### src/rtl/auteur_pkg.sv
// -----------------------------------------------------------------------------
// auteur_pkg
// Shared definitions for the auteur dot-product accumulation stage:
//   - default widths for the partial sum, accumulator mantissa and exponent
//   - output-side FSM state encoding
//   - exponent renormalisation helpers (increment with saturation at the
//     largest signed value representable in a given width)
// No ports (package).
// -----------------------------------------------------------------------------
package auteur_pkg;

  localparam int unsigned sum_width_default = 24;
  localparam int unsigned acc_width_default = 32;
  localparam int unsigned exp_width_default = 10;

  // Output register occupancy.
  typedef enum logic {
    OUT_EMPTY = 1'b0,
    OUT_FULL  = 1'b1
  } out_state_e;

  // Largest signed value of a 'width'-bit exponent, held in a 32-bit container.
  function automatic logic signed [31:0] exp_max(input int unsigned width);
    return (32'sd1 <<< (width - 1)) - 32'sd1;
  endfunction

  // Exponent after an optional single-bit renormalisation. An increment that
  // would pass the largest signed value sticks at that value instead.
  function automatic logic signed [31:0] renorm_exp(input logic signed [31:0] exp_in,
                                                    input logic               inc,
                                                    input int unsigned        width);
    if (!inc) begin
      return exp_in;
    end
    if (exp_in >= exp_max(width)) begin
      return exp_max(width);
    end
    return exp_in + 32'sd1;
  endfunction

  // High when renorm_exp() had to saturate.
  function automatic logic renorm_sat(input logic signed [31:0] exp_in,
                                      input logic               inc,
                                      input int unsigned        width);
    return inc && (exp_in >= exp_max(width));
  endfunction

endpackage

### src/rtl/auteur_dotp_acc_if.sv
// -----------------------------------------------------------------------------
// auteur_dotp_acc_if
// Beat input and result output handshakes of the accumulation stage.
//   in_valid_i / in_ready_o   : beat handshake
//   in_sum_i, in_exp_i        : signed partial sum and its block exponent
//   in_first_i, in_last_i     : group delimiters (may both be set)
//   out_valid_o / out_ready_i : result handshake
//   out_mant_o, out_exp_o     : signed accumulated mantissa and exponent
//   out_exp_ovf_o             : exponent saturated during the group
// Modports: master = beat producer / result consumer, slave = accumulator.
// -----------------------------------------------------------------------------
interface auteur_dotp_acc_if
  import auteur_pkg::*;
#(
  parameter int unsigned SumWidth = sum_width_default,
  parameter int unsigned AccWidth = acc_width_default,
  parameter int unsigned ExpWidth = exp_width_default
) ();

  logic                in_valid_i;
  logic                in_ready_o;
  logic [SumWidth-1:0] in_sum_i;
  logic [ExpWidth-1:0] in_exp_i;
  logic                in_first_i;
  logic                in_last_i;
  logic                out_valid_o;
  logic                out_ready_i;
  logic [AccWidth-1:0] out_mant_o;
  logic [ExpWidth-1:0] out_exp_o;
  logic                out_exp_ovf_o;

  modport master (
    output in_valid_i, in_sum_i, in_exp_i, in_first_i, in_last_i, out_ready_i,
    input  in_ready_o, out_valid_o, out_mant_o, out_exp_o, out_exp_ovf_o
  );

  modport slave (
    input  in_valid_i, in_sum_i, in_exp_i, in_first_i, in_last_i, out_ready_i,
    output in_ready_o, out_valid_o, out_mant_o, out_exp_o, out_exp_ovf_o
  );

endinterface

### src/rtl/auteur_align_add.sv
// -----------------------------------------------------------------------------
// auteur_align_add
// Combinational align / add / renormalise / saturate step of the accumulator.
//   acc_mant_i, acc_exp_i : current accumulator (signed mantissa, exponent)
//   in_sum_i, in_exp_i    : incoming partial sum and exponent
//   load_i                : bypass the add and load the sign-extended input
//   res_mant_o, res_exp_o : next accumulator value
//   res_sat_o             : exponent saturated on this step
// The operand with the smaller exponent is shifted right arithmetically (floor,
// no rounding) to the larger exponent. A carry into the guard bit is absorbed
// by a single right shift and an exponent increment.
// -----------------------------------------------------------------------------
module auteur_align_add
  import auteur_pkg::*;
#(
  parameter int unsigned SumWidth = sum_width_default,
  parameter int unsigned AccWidth = acc_width_default,
  parameter int unsigned ExpWidth = exp_width_default
) (
  input  logic signed [AccWidth-1:0] acc_mant_i,
  input  logic signed [ExpWidth-1:0] acc_exp_i,
  input  logic signed [SumWidth-1:0] in_sum_i,
  input  logic signed [ExpWidth-1:0] in_exp_i,
  input  logic                       load_i,
  output logic signed [AccWidth-1:0] res_mant_o,
  output logic signed [ExpWidth-1:0] res_exp_o,
  output logic                       res_sat_o
);

  typedef logic signed [ExpWidth:0] exp_ext_t;
  typedef logic        [ExpWidth:0] shift_t;
  typedef logic signed [AccWidth:0] sum_ext_t;

  // Shifts at or beyond the mantissa width leave only the sign.
  localparam shift_t ShiftLimit = shift_t'(AccWidth);

  logic signed [AccWidth-1:0] in_ext;
  exp_ext_t                   exp_diff;
  shift_t                     shift_amt;
  logic signed [AccWidth-1:0] op_acc;
  logic signed [AccWidth-1:0] op_in;
  logic signed [ExpWidth-1:0] base_exp;
  sum_ext_t                   sum;
  logic                       sum_ovf;

  assign in_ext = AccWidth'(in_sum_i);

  always_comb begin
    // NOTE: every variable gets a default before any branch so that no path
    // through this block leaves a value held, which would infer a latch.
    exp_diff   = exp_ext_t'(in_exp_i) - exp_ext_t'(acc_exp_i);
    shift_amt  = '0;
    op_acc     = acc_mant_i;
    op_in      = in_ext;
    base_exp   = in_exp_i;
    sum        = '0;
    sum_ovf    = 1'b0;
    res_mant_o = in_ext;
    res_exp_o  = in_exp_i;
    res_sat_o  = 1'b0;

    // Shift selection kept in if/else rather than ?: so the sign fill stays
    // arithmetic (a concatenation arm would make the whole expression unsigned).
    if (!exp_diff[ExpWidth]) begin
      shift_amt = shift_t'(exp_diff);
      base_exp  = in_exp_i;
      if (shift_amt >= ShiftLimit) begin
        op_acc = {AccWidth{acc_mant_i[AccWidth-1]}};
      end else begin
        op_acc = acc_mant_i >>> shift_amt;
      end
    end else begin
      shift_amt = shift_t'(-exp_diff);
      base_exp  = acc_exp_i;
      if (shift_amt >= ShiftLimit) begin
        op_in = {AccWidth{in_ext[AccWidth-1]}};
      end else begin
        op_in = in_ext >>> shift_amt;
      end
    end

    sum     = sum_ext_t'(op_acc) + sum_ext_t'(op_in);
    // Guard bit disagreeing with the mantissa sign bit means the add overflowed.
    sum_ovf = sum[AccWidth] ^ sum[AccWidth-1];

    if (!load_i) begin
      if (sum_ovf) begin
        res_mant_o = sum[AccWidth:1];
      end else begin
        res_mant_o = sum[AccWidth-1:0];
      end
      res_exp_o = ExpWidth'(renorm_exp(32'(base_exp), sum_ovf, ExpWidth));
      res_sat_o = renorm_sat(32'(base_exp), sum_ovf, ExpWidth);
    end
  end

endmodule

### src/rtl/auteur_dotp_acc.sv
// -----------------------------------------------------------------------------
// auteur_dotp_acc
// Accumulates the aligned partial dot products of one group (K-chunk sequence)
// and hands the mantissa/exponent result to normalisation through a single
// registered valid/ready stage.
//   clk_i  : clock
//   rst_ni : asynchronous active-low reset
//   bus    : auteur_dotp_acc_if.slave (beat input, result output)
// A beat marked first, or any beat while no group is open, loads the
// accumulator; other beats align-add. The last beat's result goes to the
// output register. Input is stalled only while an unconsumed result is held.
// -----------------------------------------------------------------------------
module auteur_dotp_acc
  import auteur_pkg::*;
#(
  parameter int unsigned SumWidth = sum_width_default,
  parameter int unsigned AccWidth = acc_width_default,
  parameter int unsigned ExpWidth = exp_width_default
) (
  input logic             clk_i,
  input logic             rst_ni,
  auteur_dotp_acc_if.slave bus
);

  out_state_e                 state_q, state_d;
  logic signed [AccWidth-1:0] acc_mant_q, acc_mant_d;
  logic signed [ExpWidth-1:0] acc_exp_q, acc_exp_d;
  logic                       acc_open_q, acc_open_d;
  logic                       ovf_q, ovf_d;
  logic signed [AccWidth-1:0] out_mant_q, out_mant_d;
  logic signed [ExpWidth-1:0] out_exp_q, out_exp_d;
  logic                       out_ovf_q, out_ovf_d;

  logic                       in_ready;
  logic                       in_accept;
  logic                       last_accept;
  logic                       load;
  logic signed [AccWidth-1:0] res_mant;
  logic signed [ExpWidth-1:0] res_exp;
  logic                       res_sat;
  logic                       group_ovf;

  // Ready is also applied to non-last beats; only a held result can stall.
  assign in_ready    = (state_q == OUT_EMPTY) || bus.out_ready_i;
  assign in_accept   = bus.in_valid_i && in_ready;
  assign last_accept = in_accept && bus.in_last_i;
  assign load        = bus.in_first_i || !acc_open_q;
  // A load starts a fresh group, so the earlier saturation history is dropped.
  assign group_ovf   = (load ? 1'b0 : ovf_q) | res_sat;

  auteur_align_add #(
    .SumWidth (SumWidth),
    .AccWidth (AccWidth),
    .ExpWidth (ExpWidth)
  ) u_align_add (
    .acc_mant_i (acc_mant_q),
    .acc_exp_i  (acc_exp_q),
    .in_sum_i   (bus.in_sum_i),
    .in_exp_i   (bus.in_exp_i),
    .load_i     (load),
    .res_mant_o (res_mant),
    .res_exp_o  (res_exp),
    .res_sat_o  (res_sat)
  );

  // Accumulator and output data next-state.
  always_comb begin
    acc_mant_d = acc_mant_q;
    acc_exp_d  = acc_exp_q;
    acc_open_d = acc_open_q;
    ovf_d      = ovf_q;
    out_mant_d = out_mant_q;
    out_exp_d  = out_exp_q;
    out_ovf_d  = out_ovf_q;

    if (in_accept) begin
      acc_mant_d = res_mant;
      acc_exp_d  = res_exp;
      ovf_d      = group_ovf;
      acc_open_d = !bus.in_last_i;
      if (bus.in_last_i) begin
        out_mant_d = res_mant;
        out_exp_d  = res_exp;
        out_ovf_d  = group_ovf;
      end
    end
  end

  // Output occupancy FSM. In FULL an accepted beat implies out_ready_i, so a
  // coinciding last beat refills the register in the cycle it drains.
  always_comb begin
    state_d = state_q;
    unique case (state_q)
      OUT_EMPTY: if (last_accept) state_d = OUT_FULL;
      OUT_FULL:  if (bus.out_ready_i && !last_accept) state_d = OUT_EMPTY;
      default:   state_d = OUT_EMPTY;
    endcase
  end

  always_ff @(posedge clk_i or negedge rst_ni) begin
    if (!rst_ni) begin
      // NOTE: the datapath registers are reset along with the control: the
      // output bus must read zero after reset and no partial group may survive.
      state_q    <= OUT_EMPTY;
      acc_mant_q <= '0;
      acc_exp_q  <= '0;
      acc_open_q <= 1'b0;
      ovf_q      <= 1'b0;
      out_mant_q <= '0;
      out_exp_q  <= '0;
      out_ovf_q  <= 1'b0;
    end else begin
      // NOTE: non-blocking assignments so every flop samples the values its
      // peers held before the edge, independent of statement order.
      state_q    <= state_d;
      acc_mant_q <= acc_mant_d;
      acc_exp_q  <= acc_exp_d;
      acc_open_q <= acc_open_d;
      ovf_q      <= ovf_d;
      out_mant_q <= out_mant_d;
      out_exp_q  <= out_exp_d;
      out_ovf_q  <= out_ovf_d;
    end
  end

  assign bus.in_ready_o    = in_ready;
  assign bus.out_valid_o   = (state_q == OUT_FULL);
  assign bus.out_mant_o    = out_mant_q;
  assign bus.out_exp_o     = out_exp_q;
  assign bus.out_exp_ovf_o = out_ovf_q;

endmodule

### src/flat_wrapper.sv
// flat-port wrapper written by rule: the top's interface ports become plain ports
module auteur_dotp_acc_flat import auteur_pkg::*;
#(
  parameter int unsigned SumWidth = sum_width_default,
  parameter int unsigned AccWidth = acc_width_default,
  parameter int unsigned ExpWidth = exp_width_default
)
  (clk_i, rst_ni, bus_in_valid_i, bus_in_sum_i, bus_in_exp_i, bus_in_first_i, bus_in_last_i, bus_out_ready_i, bus_in_ready_o, bus_out_valid_o, bus_out_mant_o, bus_out_exp_o, bus_out_exp_ovf_o);
  auteur_dotp_acc_if #(.SumWidth(SumWidth), .AccWidth(AccWidth), .ExpWidth(ExpWidth)) bus_i ();
  input logic clk_i;
  input logic rst_ni;
  input wire logic [$bits(bus_i.in_valid_i)-1:0] bus_in_valid_i;
  input wire logic [$bits(bus_i.in_sum_i)-1:0] bus_in_sum_i;
  input wire logic [$bits(bus_i.in_exp_i)-1:0] bus_in_exp_i;
  input wire logic [$bits(bus_i.in_first_i)-1:0] bus_in_first_i;
  input wire logic [$bits(bus_i.in_last_i)-1:0] bus_in_last_i;
  input wire logic [$bits(bus_i.out_ready_i)-1:0] bus_out_ready_i;
  output wire logic [$bits(bus_i.in_ready_o)-1:0] bus_in_ready_o;
  output wire logic [$bits(bus_i.out_valid_o)-1:0] bus_out_valid_o;
  output wire logic [$bits(bus_i.out_mant_o)-1:0] bus_out_mant_o;
  output wire logic [$bits(bus_i.out_exp_o)-1:0] bus_out_exp_o;
  output wire logic [$bits(bus_i.out_exp_ovf_o)-1:0] bus_out_exp_ovf_o;
  assign bus_i.in_valid_i = bus_in_valid_i;
  assign bus_i.in_sum_i = bus_in_sum_i;
  assign bus_i.in_exp_i = bus_in_exp_i;
  assign bus_i.in_first_i = bus_in_first_i;
  assign bus_i.in_last_i = bus_in_last_i;
  assign bus_i.out_ready_i = bus_out_ready_i;
  assign bus_in_ready_o = bus_i.in_ready_o;
  assign bus_out_valid_o = bus_i.out_valid_o;
  assign bus_out_mant_o = bus_i.out_mant_o;
  assign bus_out_exp_o = bus_i.out_exp_o;
  assign bus_out_exp_ovf_o = bus_i.out_exp_ovf_o;
  auteur_dotp_acc #(.SumWidth(SumWidth), .AccWidth(AccWidth), .ExpWidth(ExpWidth)) u_core (.clk_i(clk_i), .rst_ni(rst_ni), .bus(bus_i));
endmodule
### config.mk
export PLATFORM = asap7
export DESIGN_NAME = auteur_dotp_acc_flat
export DESIGN_NICKNAME = d
export VERILOG_FILES = /design/src/rtl/auteur_pkg.sv /design/src/rtl/auteur_dotp_acc_if.sv /design/src/rtl/auteur_align_add.sv /design/src/rtl/auteur_dotp_acc.sv /design/src/flat_wrapper.sv
export SDC_FILE = /design/constraint.sdc
export NUM_CORES = 1
export LEC_CHECK = 0
export ABC_AREA = 1
export BUFFER_PORTS_ARGS = -buffer_cell BUFx4_ASAP7_75t_R
export CORE_MARGIN = 0.75
export CORE_UTILIZATION = 57
export CORNER = WC
export DETAILED_ROUTE_END_ITERATION = 7
export GPL_TIMING_DRIVEN = 0
export MAX_ROUTING_LAYER = M5
export PLACE_DENSITY_LB_ADDON = 0.2
export SYNTH_ARGS = -nofsm -noshare
export SYNTH_HDL_FRONTEND = slang
export SYNTH_SLANG_ARGS = --single-unit
### constraint.sdc
# times in ps, capacitances in fF
create_clock -name clk_i -period 1529 [get_ports clk_i]
set_clock_uncertainty 15 [all_clocks]
set_input_delay 76.45 -clock clk_i [delete_from_list [all_inputs] [get_ports clk_i]]
set_output_delay 76.45 -clock clk_i [all_outputs]
set_load 2 [all_outputs]
# == Yosys cells after proc, flatten, opt, wreduce, memory -nomap -nowiden ==
# Cells that the tools add are included.
# totals
reg_bits,88
word_cells,52
# classes
n_addsub,4
n_lt_le_gt_ge,3
shift,2
muxes,22
bitwise_logic,3
n_reduce_logical,10
# op_table
op,count
two-way mux 32 bit,6
two-way mux 10 bit,6
adder 32 x 32 -> 33 bit,1
>>> shifter 24 x 11 -> 32 bit,1
>>> shifter 32 x 11 -> 32 bit,1
>= comparator 11 x 6 -> 1 bit (second input constant),2
negation 11 bit,1
subtractor 10 x 10 -> 11 bit,1
adder 10 x 2 -> 10 bit (second input constant),1
>= comparator 10 bit (second input constant),1
two-way mux 1 bit,9
logical AND 1 bit,4
zero test 1 bit,3
logical OR 1 bit,2
case mux 1 bit (2 select lines),1
AND reduction 2 bit,1
NOT 1 bit,1
bitwise OR 1 bit,1
XOR 1 bit,1

# == Longest topological paths before layout ==
# Gate-level depths: netlist of run 1.
# depth
ltp_word,14
ltp_mapped,46
depth_no_buf,44

# == Hierarchy ==
# Synthesis of run 1 repeated with hierarchy kept, for this count alone.
# hier_totals
hier_cells,1926
hier_area_um2,214.384
# by_module_without_submodules
mod,n_inst,cells_per_inst,area_per_inst_um2,seq_area_each_um2
auteur_align_add,1,1500,151.924,0.000
auteur_dotp_acc,1,426,62.461,33.359

# == Least setup slack after synthesis of run 1 ==
# No wires, ideal clock.
# synth_timing
kind,register to register
start,register u_core.acc_exp_q[4]
end,register u_core.out_exp_q[8] (netlist: u_core.bus.out_exp_o[8])
setup_time_ps,12.0
t_arrival_ps,1693.7
required_time_ps,1502.0
setup_slack_ps,-191.7
stages_incl_launch_ff,42
path_cell_list,DFFASRHQNx1 -> XNOR2x1 -> INVx3 -> NAND2x1 -> OAI21x1 -> AOI21x1 -> NOR2x1 -> OAI22x1 -> FAx1 -> INVx1 -> NOR2x1 -> OAI21x1 -> NOR2x1 -> NAND3x2 -> NAND3x2 -> BUFx6f -> AOI21x1 -> OAI21x1 -> [6 not listed] -> NAND2x1 -> NOR3x1 -> NAND2x1 -> AOI21x1 -> AOI21x1 -> OAI21x1 -> AO21x1 -> FAx1 -> XNOR2x2 -> AND2x2 -> AND3x1 -> AND3x1 -> NAND2x1 -> OR4x1 -> OA21x2 -> AOI22x1 -> NOR2x1 -> AO21x1
# synth_via
elab_chain_len,11
elab_cells_between_ends,25
classes_between,add/sub: 4; order compare: 3; shift: 2; mux: 15; bitwise: 1
# synth_lines
element,line_no,rtl
"start, declared",auteur_dotp_acc.sv:27,"logic signed [ExpWidth-1:0] acc_exp_q, acc_exp_d;"
"start signal, assigned",auteur_dotp_acc.sv:117,acc_exp_q <= acc_exp_d;
subtractor 10 x 10 -> 11 bit,auteur_align_add.sv:51,exp_diff = exp_ext_t'(in_exp_i) - exp_ext_t'(acc_exp_i);
negation 11 bit,auteur_align_add.sv:73,shift_amt = shift_t'(-exp_diff);
>= comparator 11 x 6 -> 1 bit / >>> shifter 24 x 11 -> 32 bit (equally long branches),"auteur_align_add.sv:75, auteur_align_add.sv:78",
two-way mux 32 bit,auteur_align_add.sv:75,if (shift_amt >= ShiftLimit) begin
two-way mux 32 bit,auteur_align_add.sv:64,if (!exp_diff[ExpWidth]) begin
adder 32 x 32 -> 33 bit,auteur_align_add.sv:82,sum = sum_ext_t'(op_acc) + sum_ext_t'(op_in);
XOR 1 bit,auteur_align_add.sv:84,sum_ovf = sum[AccWidth] ^ sum[AccWidth-1];
two-way mux 1 bit,auteur_pkg.sv:32,if (!inc) begin
two-way mux 1 bit,auteur_align_add.sv:86,if (!load_i) begin
two-way mux 10 bit (*),auteur_pkg.sv:35,if (exp_in >= exp_max(width)) begin
two-way mux 10 bit (*),auteur_align_add.sv:86,
"end signal, assigned",auteur_dotp_acc.sv:121,out_exp_q <= out_exp_d;
"end, declared",auteur_dotp_acc.sv:31,"logic signed [ExpWidth-1:0] out_exp_q, out_exp_d;"
# Mark *: on every way between the ends. The rest lies on a longest branch, timed or not. The select of a mux whose other input is x is not followed.
# A chain may end at the register's enable or synchronous reset.

# == Final worst setup path of run 1 ==
# layout_timing
start,register u_core.acc_exp_q[1]
end,register u_core.out_exp_q[8] (netlist: u_core.bus.out_exp_o[8])
# Same word-level chain as after synthesis.

==> results of run 1 <==
sequential cells by signal, indices dropped and copies added, names as in the netlist:
register / flops
u_core.bus.out_exp_o: 10
u_core.acc_exp_q: 10
u_core.ovf_q: 1
u_core.bus.out_exp_ovf_o: 1
u_core.bus.out_valid_o: 1
u_core.acc_open_q: 1
u_core.acc_mant_q: 32
u_core.bus.out_mant_o: 32
worst reg2reg max path: cells and delay by family (launching register included):
kind                       cells  stage delay [ps]
and+or+nand+nor               17              572
AOI/OAI and AO/OA             18              536
adders and majority gates      2              180
buffers and inverters          3              132
xor gates and xnor gates       2              131
DFF                            1              107
cells in the mapped netlist (all sizes together):
cell type / number
AND2: 67
AND3: 19
AND4: 1
AND5: 1
AO21: 122
AO22: 3
AOI21: 362
AOI22: 19
BUF: 110
DFFASRHQN: 88
FA: 4
INV: 270
MAJ: 3
NAND2: 151
NAND3: 20
NOR2: 219
NOR3: 8
OA21: 48
OA22: 8
OAI21: 270
OAI22: 12
OR2: 9
OR3: 8
OR4: 2
TIEHI: 1
XNOR2: 12
XOR2: 62
report_power, final:
part	internal, mW	switching, mW
clock	0.0133	0.0202
combinational	0.363	0.559
sequential	0.0787	0.00811
total	0.455	0.588
through the flow:
stage          TNS [ps]  worst slack, ps  instance area [sq um]
4_1_cts           -4656             -129                    235
5_1_grt           -8774             -194                    239
6_report          -5823             -147                    239
2_1_floorplan     -4257             -168                    215
3_5_place_dp     -17415             -359                    228
3_3_place_gp     -15840             -336                    227
cell type report:
cell class              count  area [sq um]
tie cells                  88          3.85
inverters                 270          12.0
multi-input cells        1430           156
flip-flops and latches     88          33.4
repair buffers            180          17.1
well taps                 140          4.08
clock buffers              11          1.27
plain buffers             110          10.6
fillers                  1962           123
clock inverters             5         0.685
worst min-delay path by stage:
stage / startpoint / endpoint / slack (ps)
final: bus_in_exp_i[5] / u_core.acc_exp_q[5] / 11
after global routing: bus_in_exp_i[5] / u_core.acc_exp_q[5] / 4
after CTS: rst_ni / u_core.bus.out_mant_o[28] / 3
after detailed placement: u_core.acc_open_q / u_core.acc_open_q / 75
after global placement: u_core.acc_open_q / u_core.acc_open_q / 74
after floorplan: rst_ni / u_core.acc_exp_q[0] / 33
cells by family after synthesis:
| group | after synthesis | synth area share |
|---|---|---|
| AO/OA/AOI/OAI | 844 | 0.454 |
| XOR/XNOR | 74 | 0.0566 |
| adder cells (fa/ha/maj) | 7 | 0.00575 |
| buffers and inverters | 380 | 0.102 |
| flip-flops | 88 | 0.159 |
| other | 1 | 0.000208 |
| AND/OR/NAND/NOR | 505 | 0.223 |
metal layers:
metal / share of wire / global-route usage / routed length [um]
M2: 0.34 / 0.396 / 2030
M3: 0.48 / 0.333 / 2860
M4: 0.15 / 0.0376 / 876
M7: 0 / - / 0
M6: 0 / - / 0
M5: 0.030 / 0.0361 / 177
timing repair:
| action | 4_1_cts | 5_1_grt |
|---|---|---|
| setup buffers | 52 | 32 |
| hold endpoints to repair | 22 | 1 |
| resized for setup | 18 | 33 |
| hold buffers | 4 | 1 |
| cloned | 2 | 5 |
| endpoints found under the setup margin | 72 | 68 |
| pin swaps | 48 | 60 |
==> summary.txt, run 1 <==
Status -> finished with violations
Violations in the final reports -> setup timing
I/O Buffers -> 82
Commonest cells after routing, fill and taps aside -> AOI21x1 (362), OAI21x1 (270), INVx1 (259)
DRT iter0 DRCs -> 269
Crit Path Max Fanout -> 6
Number of global-route vias before repair -> 16.3k
Distinct cell type count after synthesis -> 41
Cts bufs inserted -> 9
CTS H-tree lvls -> 3
Die X -> 20.7 um
Die Footprint -> 429 sq um
Reg2reg setup slack -> -147 ps
Crit path capture type -> flop
Finished Core Util -> 0.661
Largest net degree at the start of global routing -> 36
GRT Total Usage -> 0.215
Non-Filler Instances -> 2322
Synth top area share -> 0.201
Hold Violations, Final -> 0
DR WL/cell -> 2.56 um
Leak Pwr -> 2440 nW
Core ar. -> 362 sq um
Final period utilization -> 1.10
CP max stage delay -> 107 ps
Ant. Diodes -> 0
Fin nets -> 2221
Slew Viols, Final -> 0
First-pass GRT wire length -> 8920 um
Root buffer cell -> BUFx4
Most common cell after layout, fill and taps aside -> AOI21x1
Mean post-synth cell area -> 0.111 sq um
Maximum operating frequency -> 0.597 GHz
Post-DP HPWL -> 4900 um
CTS Buffer Depth -> 2
Crit path time final -> 1676 ps
DRC Markers -> 0
Clk Latency, worst-skew pair -> 103 ps
Syn-to-layout area delta -> 13.9%
Slew headroom -> 0.418
Syn Inst Count -> 1899
Critical path data required time -> 1613 ps
RR Startpoint -> u_core.acc_exp_q[1]
Total number of vias -> 18.3k
WS Path Type -> flop to flop
Clock sink count -> 88
Starting Density -> 0.580
Post-synth top area cell -> AOI21x1
Row cnt -> 70
DR pass1 iterations -> 4
Setup violators final -> 68
Worst setup SP type -> flop
Worst setup endpoint -> u_core.bus.out_exp_o[8]
Worst hold slack -> 10.5 ps
Sequential fraction of the synthesis area -> 0.159
GR Overflow Total -> 0
CP arrival -> 1760 ps
R2R cell count -> 42
Total power -> 1.05 mW
Maximum VDD drop -> 1930 uV
Worst hold path type -> primary input to flop
Reg clk slew, reported paths -> 45 ps
RSZ-0062 raised after global routing -> yes
Die Y -> 20.7 um
Via-to-Cell Ratio -> 7.90
Final ANT Viol Nets -> 0
Final WS setup -> -147 ps
Max stage delay cell, worst path -> DFFASRHQNx1
Cell count after placement -> 2210
Crit path max-delay family -> simple AND/OR/NAND/NOR gates
Worst-Margin Slew -> 186 ps
Most frequent CP cell -> OAI21x1
Max Cap Violations -> 0
RR Endpoint -> u_core.bus.out_exp_o[8]
RePlAce Congestion -> 0.773
Fraction of layout cells with a size suffix above 1 -> 0.251
Synth area leaders -> AOI21x1 (20%), DFFASRHQNx1 (16%), OAI21x1 (15%), NOR2x1 (9.1%), NAND2x1 (6.1%)
Synth warn -> 1
WP buf/inv -> 3
Worst setup path start -> u_core.acc_exp_q[1]
Critical path depth in cells -> 42
I/O Pins -> 85
Power Density -> 4360 nW/um^2
Synth Cell Area -> 210 sq um
Routed wire length -> 5950 um
CTS tree -> built
Seq cells post-synth -> 88
WHS Path Cells -> 3
(Power assumes the default switching activity.)
==> inputs of run 2 (changes only) <==
--- a/config.mk
+++ b/config.mk
@@ -7,7 +7,7 @@
 export LEC_CHECK = 0
 export ABC_AREA = 1
 export BUFFER_PORTS_ARGS = -buffer_cell BUFx4_ASAP7_75t_R
-export CORE_MARGIN = 0.75
+export CORE_MARGIN = 0.5
 export CORE_UTILIZATION = 57
 export CORNER = WC
 export DETAILED_ROUTE_END_ITERATION = 7
==> constraint.sdc (replaced) <==
# times in ps, capacitances in fF
create_clock -name clk_i -period 1440 [get_ports clk_i]
set_clock_uncertainty 15 [all_clocks]
set_input_delay 72 -clock clk_i [delete_from_list [all_inputs] [get_ports clk_i]]
set_output_delay 72 -clock clk_i [all_outputs]
set_load 2 [all_outputs]
==> summary.txt, run 2 (synthesized netlist as in run 1, its figures left out) <==
Ant. Diodes -> 0
Worst-Margin Slew -> 178 ps
Total number of vias -> 18.1k
Final period utilization -> 1.15
GRT Total Usage -> 0.227
WP buf/inv -> 6
R2R cell count -> 42
Crit Path Max Fanout -> 5
GR Overflow Total -> 0
Clk Latency, worst-skew pair -> 101 ps
Internal -> 491 uW
Slew Viols, Final -> 0
Critical path data required time -> 1500 ps
CP max stage delay -> 109 ps
M3 routed WL -> 2920 um
Power Density -> 4670 nW/um^2
Setup violators final -> 70
Crit path max-delay family -> simple AND/OR/NAND/NOR gates
M2 wire length -> 1990 um
WHS Path Cells -> 3
Crit path capture type -> flop
CTS tree -> built
RSZ-0062 raised after global routing -> yes
Worst setup SP type -> flop
Leak Pwr -> 2480 nW
Routed wire length -> 5920 um
Post-DP HPWL -> 4870 um
Fraction of layout cells with a size suffix above 1 -> 0.257
Clock power frac -> 0.034
Final WS setup -> -214 ps
DRC Markers -> 0
Die Y -> 20.2 um
Violations in the final reports -> setup timing
Cell count after placement -> 2210
Clock sink count -> 88
Starting Density -> 0.582
Critical path depth in cells -> 42
CTS Buffer Depth -> 2
Syn-to-layout area delta -> 14.4%
FF+latch area -> 33.4 sq um
CTS H-tree lvls -> 3
Largest net degree at the start of global routing -> 37
Via-to-Cell Ratio -> 7.77
M4 Wirelength -> 829 um
CP arrival -> 1715 ps
Sequential Power Share -> 0.083
Status -> finished with violations
Die Footprint -> 408 sq um
Worst hold slack -> 10.3 ps
Most common cell after layout, fill and taps aside -> AOI21x1
Max stage delay cell, worst path -> DFFASRHQNx1
First-pass GRT wire length -> 8840 um
Die X -> 20.2 um
Slew headroom -> 0.443
Number of global-route vias before repair -> 16.1k
Sw frac -> 0.561
Core ar. -> 361 sq um
Max Cap Violations -> 0
Worst hold path type -> primary input to flop
DRT iter0 DRCs -> 313
Final ANT Viol Nets -> 0
Multi-input logic area -> 157 sq um
I/O Pins -> 85
Finished Core Util -> 0.666
WS Path Type -> flop to flop
Non-Filler Instances -> 2327
Fin nets -> 2226
DR WL/cell -> 2.54 um
NetSw -> 630 uW
Commonest cells after routing, fill and taps aside -> AOI21x1 (362), OAI21x1 (270), INVx1 (254)
Root buffer cell -> BUFx4
Row cnt -> 70
Maximum VDD drop -> 1860 uV
Worst slack at placement -> -461 ps
Gate power share -> 0.884
# fillers -> 2047
Reg clk slew, reported paths -> 43 ps
Hold Violations, Final -> 0
Maximum operating frequency -> 0.604 GHz
I/O Buffers -> 82
RePlAce Congestion -> 0.739
Crit path time final -> 1654 ps
DR pass1 iterations -> 4
Cts bufs inserted -> 9
==> run 2: repair_timing <==
| action | 4_1_cts | 5_1_grt |
|---|---|---|
| setup buffers | 58 | 32 |
| gates resized for setup | 54 | 25 |
| pin swaps | 72 | 55 |
| hold buffers | 5 | 0 |
| setup endpoints to repair | 82 | 74 |
| endpoints found under the hold margin | 19 | 0 |
| gates cloned | 4 | 4 |
==> run 2: layout make-up <==
cell class                      count  share of cell area
Inverter                          270              0.0505
Clock inverter                      4             0.00164
Buffer                            110              0.0458
Tap cell                          140              0.0170
Clock buffer                       12             0.00636
Timing Repair Buffer              185              0.0732
Tie cell                           88              0.0160
Multi-Input combinational cell   1430               0.651
Sequential cell                    88               0.139
==> run 2: worst min-delay path, delay by kind of cell <==
kind	cells	cell delay, ps
AO/OA/AOI/OAI	2	42
buffers and inverters	1	39
==> run 2: per-layer routing <==
layer,GRT usage,vias to the layer above,part of all wire
M7,-,-,0
M6,-,0,0
M5,0.0347,0,0.030
M4,0.0581,168,0.14
M3,0.360,1349,0.49
M2,0.395,9832,0.34
M1,-,6735,-
==> run 2: power by group through the flow <==
stage	sequential, mW	clock [mW]	combinational [mW]
after CTS	0.0926	0.0387	0.961
final	0.0927	0.0379	0.993
after global placement	0.0949	0	0.906
after floorplan	0.0933	0	0.779
after global routing	0.0937	0.0401	1.03
after detailed placement	0.0951	0	0.914
==> run 2: path summary, 6_finish.rpt <==
path	from	end	slack (ps)
max	u_core.acc_exp_q[1]	u_core.acc_exp_q[7]	-214
min	bus_in_exp_i[5]	u_core.acc_exp_q[5]	10
max reg2reg	u_core.acc_exp_q[1]	u_core.acc_exp_q[7]	-214
min reg2reg	u_core.acc_open_q	u_core.acc_open_q	75
max in group asynchronous	rst_ni	u_core.bus.out_mant_o[3]	1287
min in group asynchronous	rst_ni	u_core.bus.out_mant_o[30]	24
==> run 2: stage by stage <==
step	setup TNS, ps	power [mW]	area (sq um)
after floorplan	-10297	0.873	215
after global placement	-24119	1.00	227
after detailed placement	-25808	1.01	228
after CTS	-8598	1.09	237
after global routing	-14015	1.16	241
final	-10816	1.12	241
==> inputs of run 3 (changes only) <==
--- a/config.mk
+++ b/config.mk
@@ -7,7 +7,7 @@
 export LEC_CHECK = 0
 export ABC_AREA = 1
 export BUFFER_PORTS_ARGS = -buffer_cell BUFx4_ASAP7_75t_R
-export CORE_MARGIN = 0.5
+export CORE_MARGIN = 1
 export CORE_UTILIZATION = 57
 export CORNER = WC
 export DETAILED_ROUTE_END_ITERATION = 7
==> summary.txt, run 3 (synthesized netlist as in run 1, its figures left out) <==
Crit path time final -> 1696 ps
Row cnt -> 70
Leak Pwr -> 2440 nW
Power Density -> 4650 nW/um^2
Commonest cells after routing, fill and taps aside -> AOI21x1 (362), OAI21x1 (270), INVx1 (258)
Fraction of layout cells with a size suffix above 1 -> 0.253
Cts bufs inserted -> 9
Final ANT Viol Nets -> 0
Final WS setup -> -256 ps
Ant. Diodes -> 0
Worst-Margin Slew -> 206 ps
Violations in the final reports -> setup timing
Core ar. -> 362 sq um
RSZ-0062 raised after global routing -> yes
DR pass1 iterations -> 4
Die Footprint -> 450 sq um
Worst hold slack -> 9.57 ps
Crit Path Max Fanout -> 6
Starting Density -> 0.580
I/O Buffers -> 82
Hold Violations, Final -> 0
RePlAce Congestion -> 0.770
Post-DP HPWL -> 4990 um
Maximum operating frequency -> 0.590 GHz
Status -> finished with violations
Maximum VDD drop -> 1740 uV
Fin nets -> 2225
Routed wire length -> 6020 um
Worst setup SP type -> flop
Via-to-Cell Ratio -> 7.79
I/O Pins -> 85
Setup violators final -> 70
M2 wire length -> 2010 um
Most frequent CP cell -> NOR2x1
GR Overflow Total -> 0
DRC Markers -> 0
DRT iter0 DRCs -> 272
Post-route setup TNS -> -13084 ps
Design Area, Final -> 240 sq um
DR WL/cell -> 2.59 um
Clock sink count -> 88
WHS Path Cells -> 3
Worst hold path type -> primary input to flop
CTS H-tree lvls -> 3
WS Path Type -> flop to flop
Critical path data required time -> 1502 ps
Die X -> 21.2 um
DP Area -> 228 sq um
CTS tree -> built
R2R cell count -> 41
Slew headroom -> 0.356
First-pass GRT wire length -> 8930 um
Number of global-route vias before repair -> 16.1k
Die Y -> 21.2 um
Largest net degree at the start of global routing -> 35
Final period utilization -> 1.18
Crit path capture type -> flop
CP arrival -> 1757 ps
Total number of vias -> 18.1k
Non-Filler Instances -> 2326
CP max stage delay -> 122 ps
CTS Buffer Depth -> 2
Reg clk slew, reported paths -> 49 ps
Max stage delay cell, worst path -> DFFASRHQNx1
Max Cap Violations -> 0
Slew Viols, Final -> 0
M4 Wirelength -> 858 um
GRT Total Usage -> 0.206
M3 routed WL -> 3000 um
# fillers -> 2094
Total power -> 1.12 mW
Syn-to-layout area delta -> 14.1%
Clk Latency, worst-skew pair -> 104 ps
Root buffer cell -> BUFx4
Cell count after placement -> 2210
Most common cell after layout, fill and taps aside -> AOI21x1
==> run 3: cell count changes in the layout (fill, tap and decap cells not counted), sizes merged <==
cell     delta
BUF         -3
CKINVDC     +2
==> run 3: timing repair <==
item / CTS / global route
endpoints found under the setup margin: 78 / 72
setup buffers: 60 / 39
gates cloned: 2 / 3
pin swaps: 52 / 75
gates resized for setup: 32 / 36
hold buffers: 5 / 1
hold endpoints to repair: 33 / 1
==> run 3: worst max-delay path, delay by kind of cell, from the launching register on <==
family,cells,cell delay (ps)
AOI/OAI and AO/OA,18,547
and+or+nand+nor,15,515
adders and majority gates,2,175
buffers and inverters,4,152
xor gates and xnor gates,2,130
DFF,1,122
==> run 3: layout make-up <==
cell class | count | area (sq um) | share of cell area
Multi-Input combinational cell | 1430 | 157 | 0.652
Sequential cell | 88 | 33.4 | 0.139
Timing Repair Buffer | 185 | 17.2 | 0.0718
Inverter | 270 | 12.0 | 0.0502
Buffer | 109 | 10.7 | 0.0446
Tap cell | 140 | 4.08 | 0.0170
Tie cell | 88 | 3.85 | 0.0160
Clock buffer | 10 | 1.09 | 0.00456
Clock inverter | 6 | 1.04 | 0.00432
==> run 3: final timing paths <==
kind	endpoint	slack (ps)	start
worst min-delay path	u_core.acc_exp_q[3]	10	bus_in_exp_i[3]
min in group asynchronous	u_core.acc_mant_q[19]	21	rst_ni
max in group asynchronous	u_core.bus.out_mant_o[12]	1284	rst_ni
worst max register to register	u_core.acc_exp_q[7]	-256	u_core.acc_exp_q[4]
worst min register to register	u_core.acc_open_q	74	u_core.acc_open_q
worst max-delay path	u_core.acc_exp_q[7]	-256	u_core.acc_exp_q[4]
==> run 3: per-stage QoR <==
step            util  worst slack (ps)
6_report       0.662              -256
5_1_grt        0.662              -297
3_3_place_gp   0.627              -443
3_5_place_dp   0.629              -449
2_1_floorplan      -              -257
4_1_cts        0.650              -212
==> run 3: layer usage <==
metal  global-route usage  part of all wire
M2                  0.361              0.33
M3                  0.326              0.50
M4                 0.0508              0.14
M5                 0.0313             0.026
M6                      -                 0
M7                      -                 0
==> run 3: power by group <==
group	internal, mW	total, mW	switching (mW)	leakage (nW)
logic	0.391	0.987	0.594	2190
registers	0.0835	0.0929	0.00917	222
clock network	0.0129	0.0356	0.0226	28.4
total	0.487	1.12	0.626	2440
